Note: the PDK is modified. The flow below ran on ASAP7 with modified .lib files, in which the cells' delays, pin capacitances and power were randomly rescaled. The results are therefore not those of the original ASAP7. The other PDK files (.lef, .gds, wire RC) are unchanged.

==> src/rtl/rca_wb_sequencer_pkg.sv <==
// Shared types for the RCA writeback sequencer: sizing constants, instruction ID,
// FSM state and the captured result-set record.
package rca_wb_sequencer_pkg;

    localparam int unsigned NUM_RESULTS     = 4;
    localparam int unsigned NUM_WRITE_PORTS = 2;
    localparam int unsigned CNT_W           = $clog2(NUM_RESULTS + 1);
    localparam int unsigned ID_W            = 4;

    typedef logic [ID_W-1:0] id_t;

    typedef enum logic [1:0] {
        StIdle,
        StDrain,
        StRetire
    } rca_wb_state_t;

    typedef struct packed {
        id_t                          id;
        logic [CNT_W-1:0]             count;
        logic [NUM_RESULTS-1:0][4:0]  rd_addr;
        logic [NUM_RESULTS-1:0][31:0] data;
    } rca_result_set_t;

endpackage

==> src/rtl/rca_wb_beat_select.sv <==
// Combinational beat builder: picks the next run of unblocked entries starting at ptr
// and binds slot k to write port k.
module rca_wb_beat_select #(
    parameter int unsigned NumResults    = 4,
    parameter int unsigned NumWritePorts = 2,
    localparam int unsigned CntW         = $clog2(NumResults + 1),
    localparam int unsigned IdxW         = (NumResults > 1) ? $clog2(NumResults) : 1
) (
    input  logic                               enable_i,
    input  logic [CntW-1:0]                    ptr_i,
    input  logic [CntW-1:0]                    count_i,
    input  logic [NumResults-1:0][4:0]         rd_addr_i,
    input  logic [NumResults-1:0][31:0]        data_i,
    input  logic                               alu_retired_i,
    input  logic [4:0]                         alu_rd_addr_i,
    output logic [NumWritePorts-1:0]           wp_valid_o,
    output logic [NumWritePorts-1:0][4:0]      wp_rd_addr_o,
    output logic [NumWritePorts-1:0][31:0]     wp_data_o,
    output logic [CntW-1:0]                    accepted_o,
    output logic                               blocked_o
);

    logic [NumWritePorts-1:0]       in_range;
    logic [NumWritePorts-1:0][4:0]  cand_rd;
    logic [NumWritePorts-1:0][31:0] cand_data;
    logic                           stop;
    logic                           hit;

    // Gather the candidate entries ptr..ptr+NumWritePorts-1 that lie below count
    always_comb begin
        in_range  = '0;
        cand_rd   = '0;
        cand_data = '0;
        for (int unsigned k = 0; k < NumWritePorts; k++) begin
            in_range[k]  = (32'(ptr_i) + 32'(k)) < 32'(count_i);
            cand_rd[k]   = rd_addr_i[IdxW'(32'(ptr_i) + 32'(k))];
            cand_data[k] = data_i[IdxW'(32'(ptr_i) + 32'(k))];
        end
    end

    // Accept slots in order until the first one colliding with the ALU or an earlier slot
    always_comb begin
        wp_valid_o   = '0;
        wp_rd_addr_o = '0;
        wp_data_o    = '0;
        accepted_o   = '0;
        blocked_o    = 1'b0;
        stop         = 1'b0;
        hit          = 1'b0;
        for (int unsigned k = 0; k < NumWritePorts; k++) begin
            hit = alu_retired_i && (alu_rd_addr_i != 5'd0) && (cand_rd[k] == alu_rd_addr_i);
            // Every slot before k is already accepted whenever slot k is reached
            for (int unsigned j = 0; j < k; j++) begin
                if ((cand_rd[k] != 5'd0) && (cand_rd[j] == cand_rd[k])) begin
                    hit = 1'b1;
                end
            end
            if (enable_i && in_range[k] && !stop) begin
                if (hit) begin
                    stop      = 1'b1;
                    blocked_o = 1'b1;
                end else begin
                    accepted_o = accepted_o + CntW'(1);
                    // rd 0 entries retire silently without a port strobe
                    if (cand_rd[k] != 5'd0) begin
                        wp_valid_o[k]   = 1'b1;
                        wp_rd_addr_o[k] = cand_rd[k];
                        wp_data_o[k]    = cand_data[k];
                    end
                end
            end
        end
    end

endmodule

==> src/rtl/rca_wb_sequencer.sv <==
// RCA writeback sequencer: captures one RCA result set, drains it over the RCA
// register-file write ports around ALU port-0 collisions, then retires its ID.
// Optional build macro RCA_WB_STATS_EN adds a saturating stall_count output.
module rca_wb_sequencer
    import rca_wb_sequencer_pkg::*;
(
    input  logic                                  clk,
    input  logic                                  rst,
    input  logic                                  rca_valid,
    output logic                                  rca_ready,
    input  id_t                                   rca_id,
    input  logic [CNT_W-1:0]                      rca_count,
    input  logic [NUM_RESULTS-1:0][4:0]           rca_rd_addr,
    input  logic [NUM_RESULTS-1:0][31:0]          rca_data,
    input  logic                                  alu_retired,
    input  logic [4:0]                            alu_rd_addr,
    output logic [NUM_WRITE_PORTS-1:0]            wp_valid,
    output logic [NUM_WRITE_PORTS-1:0][4:0]       wp_rd_addr,
    output logic [NUM_WRITE_PORTS-1:0][31:0]      wp_data,
    output logic                                  wb_done,
    output id_t                                   wb_id,
    input  logic                                  wb_ack,
    output logic                                  busy
`ifdef RCA_WB_STATS_EN
    ,
    output logic [31:0]                           stall_count
`endif
);

    rca_wb_state_t   state_q, state_d;
    rca_result_set_t set_q, set_d;
    logic [CNT_W-1:0] ptr_q, ptr_d;
    logic [CNT_W-1:0] beat_accepted;
    logic [CNT_W-1:0] ptr_next;
    logic             beat_blocked;

    rca_wb_beat_select #(
        .NumResults    (NUM_RESULTS),
        .NumWritePorts (NUM_WRITE_PORTS)
    ) u_beat_select (
        .enable_i      (state_q == StDrain),
        .ptr_i         (ptr_q),
        .count_i       (set_q.count),
        .rd_addr_i     (set_q.rd_addr),
        .data_i        (set_q.data),
        .alu_retired_i (alu_retired),
        .alu_rd_addr_i (alu_rd_addr),
        .wp_valid_o    (wp_valid),
        .wp_rd_addr_o  (wp_rd_addr),
        .wp_data_o     (wp_data),
        .accepted_o    (beat_accepted),
        .blocked_o     (beat_blocked)
    );

    assign ptr_next = ptr_q + beat_accepted;

    // State register
    always_ff @(posedge clk) begin
        if (rst) begin
            state_q <= StIdle;
        end else begin
            state_q <= state_d;
        end
    end

    // Next-state: a stalled beat leaves ptr short of count and holds DRAIN
    always_comb begin
        state_d = state_q;
        unique case (state_q)
            StIdle: begin
                if (rca_valid) begin
                    state_d = (rca_count == '0) ? StRetire : StDrain;
                end
            end
            StDrain: begin
                if (ptr_next == set_q.count) begin
                    state_d = StRetire;
                end
            end
            StRetire: begin
                if (wb_ack) begin
                    state_d = StIdle;
                end
            end
            default: state_d = StIdle;
        endcase
    end

    // Capture the set on acceptance and advance the drain pointer
    always_comb begin
        set_d = set_q;
        ptr_d = ptr_q;
        if (state_q == StIdle && rca_valid) begin
            set_d.id      = rca_id;
            set_d.count   = rca_count;
            set_d.rd_addr = rca_rd_addr;
            set_d.data    = rca_data;
            ptr_d         = '0;
        end else if (state_q == StDrain) begin
            ptr_d = ptr_next;
        end
    end

    // Held set and pointer registers
    always_ff @(posedge clk) begin
        if (rst) begin
            set_q <= '0;
            ptr_q <= '0;
        end else begin
            set_q <= set_d;
            ptr_q <= ptr_d;
        end
    end

    // Handshake outputs decoded from the registered state
    always_comb begin
        rca_ready = (state_q == StIdle);
        wb_done   = (state_q == StRetire);
        wb_id     = set_q.id;
        busy      = (state_q != StIdle);
    end

`ifdef RCA_WB_STATS_EN
    logic [31:0] stall_count_q;

    // Count DRAIN cycles with any blocked candidate, saturating at all-ones
    always_ff @(posedge clk) begin
        if (rst) begin
            stall_count_q <= '0;
        end else if (state_q == StDrain && beat_blocked && stall_count_q != '1) begin
            stall_count_q <= stall_count_q + 32'd1;
        end
    end

    assign stall_count = stall_count_q;
`else
    logic unused_beat_blocked;
    assign unused_beat_blocked = beat_blocked;
`endif

endmodule
==> config.mk <==
export PLATFORM = asap7
export DESIGN_NAME = rca_wb_sequencer
export DESIGN_NICKNAME = d
export VERILOG_FILES = /design/src/rtl/rca_wb_sequencer_pkg.sv /design/src/rtl/rca_wb_beat_select.sv /design/src/rtl/rca_wb_sequencer.sv
export SDC_FILE = /design/constraint.sdc
export NUM_CORES = 1
export LEC_CHECK = 0
export ABC_AREA = 1
export BC_NLDM_LIB_FILES = /design/modified/asap7sc7p5t_AO_RVT_FF_nldm_211120.lib /design/modified/asap7sc7p5t_INVBUF_RVT_FF_nldm_220122.lib /design/modified/asap7sc7p5t_OA_RVT_FF_nldm_211120.lib /design/modified/asap7sc7p5t_SIMPLE_RVT_FF_nldm_211120.lib /design/modified/asap7sc7p5t_SEQ_RVT_FF_nldm_220123.lib
export BUFFER_PORTS_ARGS = -buffer_cell BUFx2_ASAP7_75t_R
export CAP_MARGIN = 5
export CORE_MARGIN = 1.2
export CORE_UTILIZATION = 45
export CORNER = BC
export DETAILED_ROUTE_END_ITERATION = 10
export PLACE_DENSITY = 0.69
export RECOVER_POWER = 50
export SYNTH_ARGS = -nofsm -noshare
export SYNTH_HDL_FRONTEND = slang
export SYNTH_HIERARCHICAL = 1
export SYNTH_MINIMUM_KEEP_SIZE = 0
export SYNTH_SLANG_ARGS = --single-unit
==> constraint.sdc <==
# times in ps, capacitances in fF
create_clock -name clk -period 570 [get_ports clk]
set_clock_uncertainty 20 [all_clocks]
set_input_delay 114 -clock clk [delete_from_list [all_inputs] [get_ports clk]]
set_output_delay 114 -clock clk [all_outputs]
set_load 10 [all_outputs]
==> asap7_excerpts/config.mk <==
# From asap7/config.mk (excerpt)
# A value set with ?= is a default, which the design's own settings replace.
export DONT_USE_CELLS          = *x1p*_ASAP7* *xp*_ASAP7*
export DONT_USE_CELLS          += SDF* ICG*
export IO_PLACER_H             ?= M4
export IO_PLACER_V             ?= M5
export PLACE_DENSITY ?= 0.60
export MIN_ROUTING_LAYER       ?= M2
export MIN_CLK_ROUTING_LAYER   ?= M4
export MAX_ROUTING_LAYER       ?= M7
==> asap7_excerpts/tech.lef <==
# From asap7/lef/asap7_tech_1x_201209.lef (excerpt)
LAYER M2
  TYPE ROUTING ;
  DIRECTION HORIZONTAL ;
  WIDTH 0.018 ;
  PITCH 0.045 0.036 ;
END M2
LAYER M3
  TYPE ROUTING ;
  DIRECTION VERTICAL ;
  PITCH 0.036 ;
  WIDTH 0.018 ;
END M3
LAYER M4
  TYPE ROUTING ;
  DIRECTION HORIZONTAL ;
  PITCH 0.048 ;
  WIDTH 0.024 ;
END M4
LAYER M5
  TYPE ROUTING ;
  DIRECTION VERTICAL ;
  PITCH 0.048 ;
  WIDTH 0.024 ;
END M5
LAYER M6
  TYPE ROUTING ;
  DIRECTION HORIZONTAL ;
  PITCH 0.064 ;
  WIDTH 0.032 ;
END M6
LAYER M7
  TYPE ROUTING ;
  DIRECTION VERTICAL ;
  PITCH 0.064 ;
  WIDTH 0.032 ;
  TYPE ROUTING ;
  DIRECTION VERTICAL ;
END M7
# From asap7/lef/asap7sc7p5t_28_R_1x_220121a.lef (excerpt)
SITE asap7sc7p5t
  CLASS CORE ;
  SIZE 0.054 BY 0.270 ;
END asap7sc7p5t
==> asap7_excerpts/setRC.tcl <==
# From asap7/setRC.tcl (excerpt)
# Resistance in kohm and capacitance in fF, per um of wire. Final timing uses extracted values instead.
set_layer_rc -layer M2 -resistance 4.62311E-02 -capacitance 1.84542E-01
set_layer_rc -layer M3 -resistance 3.63251E-02 -capacitance 1.53955E-01
set_layer_rc -layer M4 -resistance 2.03083E-02 -capacitance 1.89434E-01
set_layer_rc -layer M5 -resistance 1.93005E-02 -capacitance 1.71593E-01
set_layer_rc -layer M6 -resistance 1.18619E-02 -capacitance 1.76146E-01
set_layer_rc -layer M7 -resistance 1.25311E-02 -capacitance 1.47030E-01
set_wire_rc -signal -resistance 3.23151E-02 -capacitance 1.73323E-01
set_wire_rc -clock -resistance 5.13971E-02 -capacitance 1.44549E-01
==> asap7_excerpts/modified/cells.lib <==
/* Modified .lib (not the original ASAP7 values) */
/* Excerpt of the modified library that the flow read. Cells: for some kinds of gate, the type with
   the most total area after synthesis. It also covers part of the worst setup path after layout.
   Some of that path's arcs have their delay table, with only the index points near the path's slews
   and loads. Further tables are examples, with their first few index points only. All files have
   the units and conditions of the first. Other cells, attributes and tables are omitted. */
/* /design/modified/asap7sc7p5t_AO_RVT_FF_nldm_211120.lib (modified) */
library (asap7sc7p5t_AO_RVT_FF_nldm_211120) {
  delay_model : table_lookup;
  capacitive_load_unit (1,ff);
  leakage_power_unit : "1pW";
  time_unit : "1ps";
  voltage_unit : "1V";
  nom_voltage : 0.77;
  lu_table_template (delay_template_7x7_x1) {
    variable_1 : input_net_transition;
    variable_2 : total_output_net_capacitance;
  }
  cell (AO21x1_ASAP7_75t_R) {
    area : 0.08748;
    leakage_power () {
      value : 32.806;
    }
    pin (Y) {
      direction : output;
      function : "(A1 * A2) + (B)";
      timing () {
        related_pin : "A1";
        timing_sense : positive_unate;
        timing_type : combinational;
        cell_rise (delay_template_7x7_x1) {
          index_1 ("5, 10, 20");
          index_2 ("0.72, 1.44, 2.88");
          values ( \
            "14.6435, 17.345, 22.1836", \
            "15.6862, 18.392, 23.2243", \
            "17.4126, 20.1679, 25.0515" \
          );
        }
      }
    }
    pin (A1) {
      direction : input;
      capacitance : 0.626208;
    }
    pin (A2) {
      direction : input;
      capacitance : 0.640515;
    }
    pin (B) {
      direction : input;
      capacitance : 0.640808;
    }
  }
}
/* /design/modified/asap7sc7p5t_INVBUF_RVT_FF_nldm_220122.lib (modified) */
library (asap7sc7p5t_INVBUF_RVT_FF_nldm_211120) {
  lu_table_template (delay_template_7x7_x1) {
    variable_1 : input_net_transition;
    variable_2 : total_output_net_capacitance;
  }
  power_lut_template (power_template_7x7_x1) {
    variable_1 : input_transition_time;
    variable_2 : total_output_net_capacitance;
  }
  cell (BUFx2_ASAP7_75t_R) {
    area : 0.0729;
    leakage_power () {
      value : 68.7131;
    }
    pin (Y) {
      direction : output;
      function : "A";
      timing () {
        related_pin : "A";
        timing_sense : positive_unate;
        timing_type : combinational;
        cell_fall (delay_template_7x7_x1) {
          index_1 ("5, 10, 20");
          index_2 ("5.76, 11.52");
          values ( \
            "17.2847, 23.4631", \
            "18.7179, 24.8944", \
            "21.5098, 27.6487" \
          );
        }
      }
    }
    pin (A) {
      direction : input;
      capacitance : 0.68091;
    }
  }
  cell (INVx1_ASAP7_75t_R) {
    area : 0.04374;
    leakage_power () {
      value : 14.3511;
    }
    pin (Y) {
      direction : output;
      function : "!A";
      internal_power () {
        related_pin : "A";
        rise_power (power_template_7x7_x1) {
          index_1 ("5, 10, 20");
          index_2 ("0.72, 1.44, 2.88");
          values ( \
            "0.142064, 0.146313, 0.149799", \
            "0.136783, 0.13934, 0.141928", \
            "0.138628, 0.139627, 0.14046" \
          );
        }
      }
    }
    pin (A) {
      direction : input;
      capacitance : 0.629019;
    }
  }
  cell (INVx4_ASAP7_75t_R) {
    area : 0.08748;
    pin (Y) {
      direction : output;
      function : "!A";
      timing () {
        related_pin : "A";
        timing_sense : negative_unate;
        timing_type : combinational;
        cell_fall (delay_template_7x7_x1) {
          index_1 ("40, 80");
          index_2 ("46.08, 92.16");
          values ( \
            "41.056, 68.0348", \
            "53.0595, 80.7491" \
          );
        }
      }
    }
    pin (A) {
      direction : input;
      capacitance : 2.38584;
    }
  }
}
/* /design/modified/asap7sc7p5t_OA_RVT_FF_nldm_211120.lib (modified) */
library (asap7sc7p5t_OA_RVT_FF_nldm_211120) {
  lu_table_template (delay_template_7x7_x1) {
    variable_1 : input_net_transition;
    variable_2 : total_output_net_capacitance;
  }
  power_lut_template (power_template_7x7_x1) {
    variable_1 : input_transition_time;
    variable_2 : total_output_net_capacitance;
  }
  cell (OA21x2_ASAP7_75t_R) {
    area : 0.10206;
    leakage_power () {
      value : 68.6679;
    }
    pin (Y) {
      direction : output;
      function : "(A1 * B) + (A2 * B)";
      internal_power () {
        related_pin : "B";
        when : "(!A1 * A2)";
        rise_power (power_template_7x7_x1) {
          index_1 ("5, 10");
          index_2 ("1.44, 2.88, 5.76");
          values ( \
            "0.252054, 0.263718, 0.276717", \
            "0.245205, 0.256095, 0.269784" \
          );
        }
      }
    }
    pin (A1) {
      direction : input;
      capacitance : 0.593623;
    }
    pin (A2) {
      direction : input;
      capacitance : 0.62255;
    }
    pin (B) {
      direction : input;
      capacitance : 0.610868;
    }
  }
  cell (OAI21x1_ASAP7_75t_R) {
    area : 0.11664;
    pin (Y) {
      direction : output;
      function : "(!A1 * !A2) + (!B)";
      timing () {
        related_pin : "A1";
        timing_sense : negative_unate;
        timing_type : combinational;
        cell_rise (delay_template_7x7_x1) {
          index_1 ("5, 10");
          index_2 ("1.44, 2.88, 5.76, 11.52");
          values ( \
            "8.39524, 11.6574, 18.1224, 30.9659", \
            "9.69355, 12.9657, 19.4044, 32.3533" \
          );
        }
      }
    }
    pin (A1) {
      direction : input;
      capacitance : 1.18964;
    }
    pin (A2) {
      direction : input;
      capacitance : 1.03576;
    }
    pin (B) {
      direction : input;
      capacitance : 1.32373;
    }
  }
}
/* /design/modified/asap7sc7p5t_SIMPLE_RVT_FF_nldm_211120.lib (modified) */
library (asap7sc7p5t_SIMPLE_RVT_FF_nldm_250407) {
  lu_table_template (delay_template_7x7) {
    variable_1 : input_net_transition;
    variable_2 : total_output_net_capacitance;
  }
  cell (AND2x2_ASAP7_75t_R) {
    area : 0.08748;
    cell_leakage_power : 54.8337;
    leakage_power () {
      value : 54.8337;
    }
    pin (Y) {
      direction : output;
      function : "(A * B)";
    }
    pin (A) {
      direction : input;
      capacitance : 0.667322;
    }
    pin (B) {
      direction : input;
      capacitance : 0.680873;
    }
  }
  cell (AND3x2_ASAP7_75t_R) {
    area : 0.10206;
    pin (Y) {
      direction : output;
      function : "(A * B * C)";
      timing () {
        related_pin : "C";
        timing_sense : positive_unate;
        timing_type : combinational;
        cell_fall (delay_template_7x7) {
          index_1 ("5, 10, 20");
          index_2 ("1.44, 2.88, 5.76");
          values ( \
            "9.98169, 11.608, 14.4272", \
            "11.2849, 12.9118, 15.7359", \
            "13.7153, 15.3442, 18.179" \
          );
        }
      }
    }
    pin (A) {
      direction : input;
      capacitance : 0.771869;
    }
    pin (B) {
      direction : input;
      capacitance : 0.722555;
    }
    pin (C) {
      direction : input;
      capacitance : 0.761711;
    }
  }
  cell (FAx1_ASAP7_75t_R) {
    area : 0.20412;
    cell_leakage_power : 75.6236;
    leakage_power () {
      value : 75.6236;
    }
    pin (CON) {
      direction : output;
      function : "(!A * !B) + (!A * !CI) + (!B * !CI)";
      timing () {
        related_pin : "A";
        timing_sense : negative_unate;
        timing_type : combinational;
        cell_rise (delay_template_7x7) {
          index_1 ("5, 10, 20");
          index_2 ("0.72, 1.44");
          values ( \
            "10.5346, 13.3695", \
            "11.5503, 14.3948", \
            "13.4084, 16.2527" \
          );
        }
      }
    }
    pin (SN) {
      direction : output;
      function : "(A * B * !CI) + (A * !B * CI) + (!A * B * CI) + (!A * !B * !CI)";
    }
    pin (A) {
      direction : input;
      capacitance : 1.98198;
    }
    pin (B) {
      direction : input;
      capacitance : 2.17472;
    }
    pin (CI) {
      direction : input;
      capacitance : 1.60175;
    }
  }
  cell (NAND2x1_ASAP7_75t_R) {
    area : 0.08748;
    cell_leakage_power : 52.5764;
    leakage_power () {
      value : 52.5764;
    }
    pin (Y) {
      direction : output;
      function : "(!A) + (!B)";
      timing () {
        related_pin : "A";
        timing_sense : negative_unate;
        timing_type : combinational;
        cell_rise (delay_template_7x7) {
          index_1 ("40, 80, 160");
          index_2 ("0.72, 1.44");
          values ( \
            "21.4402, 25.4444", \
            "29.4152, 34.6674", \
            "41.503, 48.4735" \
          );
        }
      }
    }
    pin (A) {
      direction : input;
      capacitance : 1.33794;
    }
    pin (B) {
      direction : input;
      capacitance : 1.33988;
    }
  }
  cell (NOR2x1_ASAP7_75t_R) {
    area : 0.08748;
    cell_leakage_power : 31.6523;
    leakage_power () {
      value : 31.6523;
    }
    pin (Y) {
      direction : output;
      function : "(!A * !B)";
      timing () {
        related_pin : "A";
        timing_sense : negative_unate;
        timing_type : combinational;
        cell_rise (delay_template_7x7) {
          index_1 ("5, 10");
          index_2 ("0.72, 1.44, 2.88");
          values ( \
            "8.3746, 10.7062, 15.2666", \
            "9.87886, 12.2849, 16.8681" \
          );
        }
      }
    }
    pin (A) {
      direction : input;
      capacitance : 1.45985;
    }
    pin (B) {
      direction : input;
      capacitance : 1.47961;
    }
  }
  cell (OR2x2_ASAP7_75t_R) {
    area : 0.08748;
    cell_leakage_power : 56.6035;
    leakage_power () {
      value : 56.6035;
    }
    pin (Y) {
      direction : output;
      function : "(A) + (B)";
    }
    pin (A) {
      direction : input;
      capacitance : 0.786543;
    }
    pin (B) {
      direction : input;
      capacitance : 0.783698;
    }
  }
  cell (OR3x1_ASAP7_75t_R) {
    area : 0.08748;
    pin (Y) {
      direction : output;
      function : "(A) + (B) + (C)";
      timing () {
        related_pin : "B";
        timing_sense : positive_unate;
        timing_type : combinational;
        cell_fall (delay_template_7x7) {
          index_1 ("20, 40, 80");
          index_2 ("0.72, 1.44, 2.88");
          values ( \
            "17.9798, 20.0244, 23.4342", \
            "20.79, 22.9018, 26.4233", \
            "25.1576, 27.3728, 30.9692" \
          );
        }
      }
    }
    pin (A) {
      direction : input;
      capacitance : 0.895562;
    }
    pin (B) {
      direction : input;
      capacitance : 0.840066;
    }
    pin (C) {
      direction : input;
      capacitance : 0.885387;
    }
  }
  cell (TIELOx1_ASAP7_75t_R) {
    area : 0.04374;
    cell_leakage_power : 0.683103;
    leakage_power () {
      value : 0.683103;
    }
    pin (L) {
      direction : output;
      function : "0";
    }
  }
  cell (XOR2x2_ASAP7_75t_R) {
    area : 0.16038;
    cell_leakage_power : 89.9004;
    leakage_power () {
      value : 89.9004;
    }
    pin (Y) {
      direction : output;
      function : "(A * !B) + (!A * B)";
      timing () {
        related_pin : "A";
        timing_sense : non_unate;
        timing_type : combinational;
        cell_rise (delay_template_7x7) {
          index_1 ("5, 10, 20");
          index_2 ("1.44, 2.88, 5.76");
          values ( \
            "23.2362, 25.8367, 30.2636", \
            "24.7122, 27.3169, 31.7429", \
            "27.2792, 29.886, 34.3148" \
          );
        }
      }
    }
    pin (A) {
      direction : input;
      capacitance : 1.32445;
    }
    pin (B) {
      direction : input;
      capacitance : 1.43871;
    }
  }
}
/* /design/modified/asap7sc7p5t_SEQ_RVT_FF_nldm_220123.lib (modified) */
library (asap7sc7p5t_SEQ_RVT_FF_nldm_220123) {
  lu_table_template (delay_template_7x7) {
    variable_1 : input_net_transition;
    variable_2 : total_output_net_capacitance;
  }
  power_lut_template (passive_power_template_7x1) {
    variable_1 : input_transition_time;
  }
  cell (DFFHQNx1_ASAP7_75t_R) {
    area : 0.2916;
    leakage_power () {
      value : 103.982;
    }
    pin (QN) {
      direction : output;
      function : "IQN";
      timing () {
        related_pin : "CLK";
        timing_sense : non_unate;
        timing_type : rising_edge;
        cell_fall (delay_template_7x7) {
          index_1 ("10, 20");
          index_2 ("2.88, 5.76, 11.52");
          values ( \
            "46.9736, 56.6299, 72.7214", \
            "49.9273, 59.5868, 75.7114" \
          );
        }
      }
    }
    pin (CLK) {
      direction : input;
      capacitance : 0.51157;
      internal_power () {
        when : "(!D * !QN)";
        fall_power (passive_power_template_7x1) {
          index_1 ("5, 10");
          values ( \
            "0.715339, 0.709565" \
          );
        }
      }
    }
    pin (D) {
      direction : input;
      capacitance : 0.608923;
    }
    ff (IQN,IQNN) {
      clocked_on : "CLK";
      next_state : "!D";
    }
  }
}
The following results are with the modified .lib, not the original.
# Word level (Yosys, flattened, before mapping)
# Cells that the tools add are included.
[classes]
n_addsub = 3
mul = 0
div = 0
n_lt_le_gt_ge = 4
n_eq_ne = 9
shift = 0
muxes = 38
bitwise_logic = 0
reduce_logical = 17
[ops]
columns = ["cell", "n"]
rows = [
  ["2-to-1 mux 32 bit", 8],
  ["binary-select mux 32 bit (select 2 bit)", 2],
  ["2-to-1 mux 5 bit", 8],
  ["< comparator 32 x 3 -> 1 bit", 1],
  ["binary-select mux 5 bit (select 2 bit)", 2],
  ["== test 5 bit", 3],
  ["nonzero test 5 bit", 3],
  ["2-to-1 mux 1 bit", 10],
  ["2-to-1 mux 3 bit", 3],
  ["logical AND 1 bit", 8],
  ["2-to-1 mux 2 bit", 4],
  ["< comparator 2 x 3 -> 1 bit, second input constant", 2],
  ["case mux 2 bit (3 select lines)", 1],
  ["adder 3 x 1 -> 4 bit, second input constant", 1],
  ["inequality test 2 bit, second input constant", 2],
  ["adder 3 x 1 -> 3 bit, second input constant", 1],
  ["adder 3 bit", 1],
  ["== test 3 bit", 1],
  ["logical NOT 3 bit", 1],
  ["< comparator 3 bit", 1],
  ["AND reduction 3 bit", 1],
  ["== test 2 x 1 -> 1 bit, second input constant", 1],
  ["== test 2 bit, second input constant", 1],
  ["logical NOT 2 bit", 1],
  ["4 further kinds", 4],
]
[totals]
reg_bits = 160
latchBits = 0
mem_bits_rw = 0
romBits = 0
elab_cells = 83
mem_count = 0

# Longest topological paths before layout
[logic_depth]
word_depth = 13
ltp_mapped = 24

# By module
# Netlist, hierarchy kept.
[modules_own_cells]
columns = ["mod", "instances", "cells_per_inst", "area_per_inst_um2", "seq_area_each_um2"]
rows = [
  ["rca_wb_sequencer", 1, 744, 95.499, 46.656],
  ["rca_wb_beat_select", 1, 676, 64.123, 0.000],
]

# Least setup slack after synthesis
# No wires, ideal clock.
[synth_path]
path_kind = "flip-flop to flip-flop"
start = "register ptr_q[0]"
end = "register state_q[1]"
arrival_time_ps = 410.1
required_ps = 533.9
setup_slack_ps = 123.8
path_stages_with_launch = 22
path_buffers = 1
cell_sequence = "DFFHQNx1 > INVx1 > INVx3 > BUFx4f > AND2x2 > OAI22x1 > XOR2x2 > AND2x2 > AND3x2 > INVx2 > AND2x2 > OAI21x1 > INVx1 > NAND2x1 > FAx1 > XOR2x2 > OA21x2 > OAI21x1 > INVx2 > OAI21x1 > OAI21x1 > AND2x4"
[synth_via]
elab_chain_len = 13
elab_cells_between_ends = 30
cone_classes = "add/sub: 3; order compare: 2; eq/ne: 5; mux: 11; reduce/logical: 9"
[synth_lines]
columns = ["element", "line", "text"]
rows = [
  ["from (decl)", "rca_wb_sequencer.sv:32", "logic [CNT_W-1:0] ptr_q, ptr_d;"],
  ["from (signal assigned)", "rca_wb_sequencer.sv:111", "ptr_q <= ptr_d;"],
  ["parallel branches: the longest is 8 deep, another holds < comparator 32 x 3 -> 1 bit", "n/a", ""],
  ["2-to-1 mux 3 bit (*)", "rca_wb_beat_select.sv:58", "if (enable_i && in_range[k] && !stop) begin"],
  ["named net beat_accepted[0]", "rca_wb_sequencer.sv:33", "logic [CNT_W-1:0] beat_accepted;"],
  ["adder 3 bit (*)", "rca_wb_sequencer.sv:55", "assign ptr_next = ptr_q + beat_accepted;"],
  ["named net ptr_next[1]", "rca_wb_sequencer.sv:34", "logic [CNT_W-1:0] ptr_next;"],
  ["== test 3 bit (*)", "rca_wb_sequencer.sv:76", "if (ptr_next == set_q.count) begin"],
  ["inequality test 2 bit (no source line) (*)", "n/a", ""],
  ["AND reduction 3 bit (no source line) (*)", "n/a", ""],
  ["to (signal assigned)", "rca_wb_sequencer.sv:60", "state_q <= StIdle;"],
  ["to (signal assigned)", "rca_wb_sequencer.sv:62", "state_q <= state_d;"],
  ["to (decl)", "rca_wb_sequencer.sv:30", "rca_wb_state_t state_q, state_d;"],
]
# Mark *: on every way through the listed nets, which the timed path passes. The select of a mux whose other input is x is not followed.
# A chain may end at the register's enable or synchronous reset.

# The excerpt's cells in the synthesized netlist
[synth_cell_usage]
columns = ["cell", "n", "total_area_um2"]
rows = [
  ["DFFHQNx1", 160, 46.656],
  ["OA21x2", 312, 31.843],
  ["OAI21x1", 109, 12.714],
  ["INVx1", 247, 10.804],
  ["AND2x2", 113, 9.885],
  ["AO21x1", 72, 6.299],
  ["NOR2x1", 70, 6.124],
  ["BUFx2", 79, 5.759],
  ["AND3x2", 35, 3.572],
  ["NAND2x1", 37, 3.237],
  ["XOR2x2", 7, 1.123],
  ["OR2x2", 9, 0.787],
  ["OR3x1", 4, 0.350],
  ["FAx1", 1, 0.204],
  ["INVx4", 2, 0.175],
  ["TIELOx1", 1, 0.044],
  ["types not in the excerpt (20)", 162, 20.048],
  ["total", 1420, 159.622],
]

# Worst setup path after layout, arc by arc
# Loads are pin plus wire capacitance. Wire resistance can move a delay away from a plain table lookup.
[layout_path_start]
path_kind = "flip-flop to output port"
launch_clock_arrival_ps = 61.0
[layout_path_arcs]
columns = ["cell", "pins", "edge_in_out", "input_wire_delay_ps", "in_slew_ps", "load_cap_fF", "cell_delay_ps", "t_out_ps"]
rows = [
  ["DFFHQNx1", "CLK->QN", "rise->fall", 0.0, 11.9, 7.10, 60.8, 121.8],
  ["INVx3", "A->Y", "fall->rise", 0.4, 50.1, 20.32, 33.0, 155.1],
  ["INVx4", "A->Y", "rise->fall", 3.2, 56.9, 50.50, 42.9, 201.2],
  ["AND2x2", "A->Y", "fall->fall", 6.1, 82.6, 1.27, 24.7, 232.1],
  ["OAI21x1", "A1->Y", "fall->rise", 0.1, 7.1, 3.23, 12.9, 245.1],
  ["OAI21x1", "B->Y", "rise->fall", 0.2, 21.4, 4.69, 16.9, 262.2],
  ["OR3x1", "B->Y", "fall->fall", 0.3, 29.6, 2.05, 22.8, 285.2],
  ["OR2x2", "B->Y", "fall->fall", 0.2, 12.8, 1.62, 15.1, 300.5],
  ["BUFx6f", "A->Y", "fall->fall", 0.1, 6.8, 51.40, 20.2, 320.7],
  ["NAND2x1", "A->Y", "fall->rise", 25.0, 86.7, 0.80, 31.0, 376.8],
  ["INVx1", "A->Y", "rise->fall", 0.1, 31.4, 1.03, 9.9, 386.7],
  ["AND3x2", "C->Y", "fall->fall", 0.1, 12.2, 0.75, 11.0, 397.9],
  ["BUFx2", "A->Y", "fall->fall", 0.1, 4.8, 10.34, 21.4, 419.4],
]
[layout_path_end]
arrival_time_ps = 420.5
required_ps = 436.0
setup_slack_ps = 15.5

The following results are with the modified .lib, not the original.
==> metrics.cfg <==
[outcome]
outcome=finished, violations left
violations=max-capacitance violations, max-slew violations

[route]
avgRoutedWirePerCell_um=2.32
dr.pass1.iters=3
drc_errors=0
ant_nets=0
drt_iter0_drc=169
vias=12430
via_per_inst=7.16
wl_mm=4.03

[worst_setup_path]
critical_path.max_stage_delay_ps=61
crit_buf_inv=5
path_class=flip-flop to output pin
cp.arrival_ps=420
critPathSlowestCell=DFFHQNx1
crit_path_cell_trace=INVx3 -> INVx4 -> AND2x2 -> OAI21x1 -> OAI21x1 -> OR3x1 -> OR2x2 -> BUFx6f -> NAND2x1 -> INVx1 -> AND3x2 -> BUFx2
cp_max_fo=47
cp_top_family=buffers and inverters
startpoint_type=flip-flop
crit_top_cell=OAI21x1
required_ps=436
worstSetupEndpointType=output pin

[yosys]
synthCells=1418
netlist_area_um2=159
postSynthAreaPerCell_um2=0.112
synth_nets=1584
yosys_warnings=33

[clock_tree]
cts_buffers=17
clock-sinks=160
cts-root-buf=BUFx4
clock_path_buffers=2
clkSlewWorstSetupHoldPaths_ps=12
clk_latency_ps=61
cts_tree=done
post_cts_resized=0
h-tree-depth=4

[pwr]
power_density_nw_per_um2=8470
p_leak_nw=71.8
vdd_ir_drop_max_mv=2.75
finalPower_mw=1.50

[die]
io_pins=248
die_area_um2=450
die_w_um=21.2
core.rowCount=69
start_util=0.457
dieHeight_um=21.2
core_area_um2=349

[hold_path]
hp-class=flip-flop to flip-flop

[timing]
whs_ps=26.5
finalHoldViolCount=0
min_period_ps=554
tightest_slew_ps=432
slew_violations=81
fin_crit_sh=0.973
setup_viol=0
slew_headroom=-0.351
max_freq_ghz=1.80
rsz0062_at_grt=false
setup_tns_ps=0

[place]
post-dp-hpwl_mm=2.81
gp_congestion=0.558
port_buffers=247

[final_layout]
num_antenna_cells=0
fill_cells=1881
area_delta_synth_final_pct=11.4
drive_above_1_share=0.495
final_nets=1752

[global_routing]
grt.overflow.total=0
track_usage=0.106
grt_pass1_vias=11400
grt_max_degree=95
grt_pass1_wl_mm=6.08

[run]
cap_violations=1

-- cells in the final DEF (no fill, tap or decap), types with 2 or more instances in the layout --
cell type	instances
NAND2x1	36
NOR2x1	70
AND2x2	113
AND3x1	23
AO22x1	33
BUFx2	249
BUFx6f	3
AOI21x1	2
BUFx8	2
OR2x2	9
INVx1	249
BUFx10	16
INVx3	6
BUFx3	13
XOR2x1	2
AND3x2	35
OA211x2	2
DFFHQNx1	160
OAI21x1	108
AO21x1	72
OR3x1	4
OAI22x1	43
XOR2x2	7
AND2x4	3
INVx4	8
OA21x2	312
OR4x1	2
INVx2	8
-- worst register-to-register path: cells and delay by family, from the launching register on --
family / cells / stage delay (ps)
buffers and inverters: 5 / 165
AOI/OAI and AO/OA: 9 / 100
adders and majority gates: 1 / 57
DFF: 1 / 61
xor gates and xnor gates: 1 / 32
and+or+nand+nor: 4 / 59
-- cell type report --
cell class                      count  area [µm²]  area share
Timing Repair Buffer              264        19.6       0.110
Sequential cell                   160        46.7       0.263
Multi-Input combinational cell    882        90.8       0.511
Inverter                          260        11.8      0.0663
Clock inverter                     12       0.831     0.00468
Tie cell                            1      0.0437    0.000246
Tap cell                          138        4.02      0.0227
Clock buffer                       20        3.86      0.0218
-- state kept, by name, indices dropped and copies added, names as in the netlist --
register	flops
wb_id	4
state_q	2
ptr_q	3
set_q	151
-- per-layer routing --
metal	GRT usage	routed length, µm	up-vias
M1	-	-	4938
M2	0.249	1660	6591
M3	0.203	1850	742
M4	0.0358	377	159
M5	0.0284	147	0
M6	0	0	0
M7	0	0	-
-- stage by stage --
step / worst slack [ps] / area (µm²) / utilization / cells
3_5_place_dp: 71.6 / 173 / 0.495 / 1703
2_1_floorplan: 127 / 159 / - / 1418
3_3_place_gp: 76.7 / 173 / 0.495 / 1703
5_1_grt: 9.05 / 178 / 0.509 / 1737
4_1_cts: 8.44 / 177 / 0.508 / 1735
6_report: 15.5 / 178 / 0.509 / 1737
-- worst paths after layout --
check	start	endpoint	slack, ps	cells past startpoint
setup / recovery	ptr_q[0]	wp_data[53]	16	12
hold / removal	set_q[137]	set_q[137]	26	2
setup reg to reg	ptr_q[0]	state_q[1]	65	20
hold reg to reg	set_q[137]	set_q[137]	26	2
-- power breakdown --
group	total [mW]	switching, mW	internal [mW]	leakage, nW
sequential	0.524	0.0177	0.506	17.8
clock	0.388	0.173	0.215	3.11
combinational	0.592	0.326	0.266	50.9
total	1.50	0.516	0.987	71.8
-- timing repair --
item	in CTS	in global routing
setup endpoints to repair	0	17
hold buffers	0	0
setup buffers	0	2
endpoints found under the hold margin	0	0
Note: power is estimated with default switching activity, not from simulation.
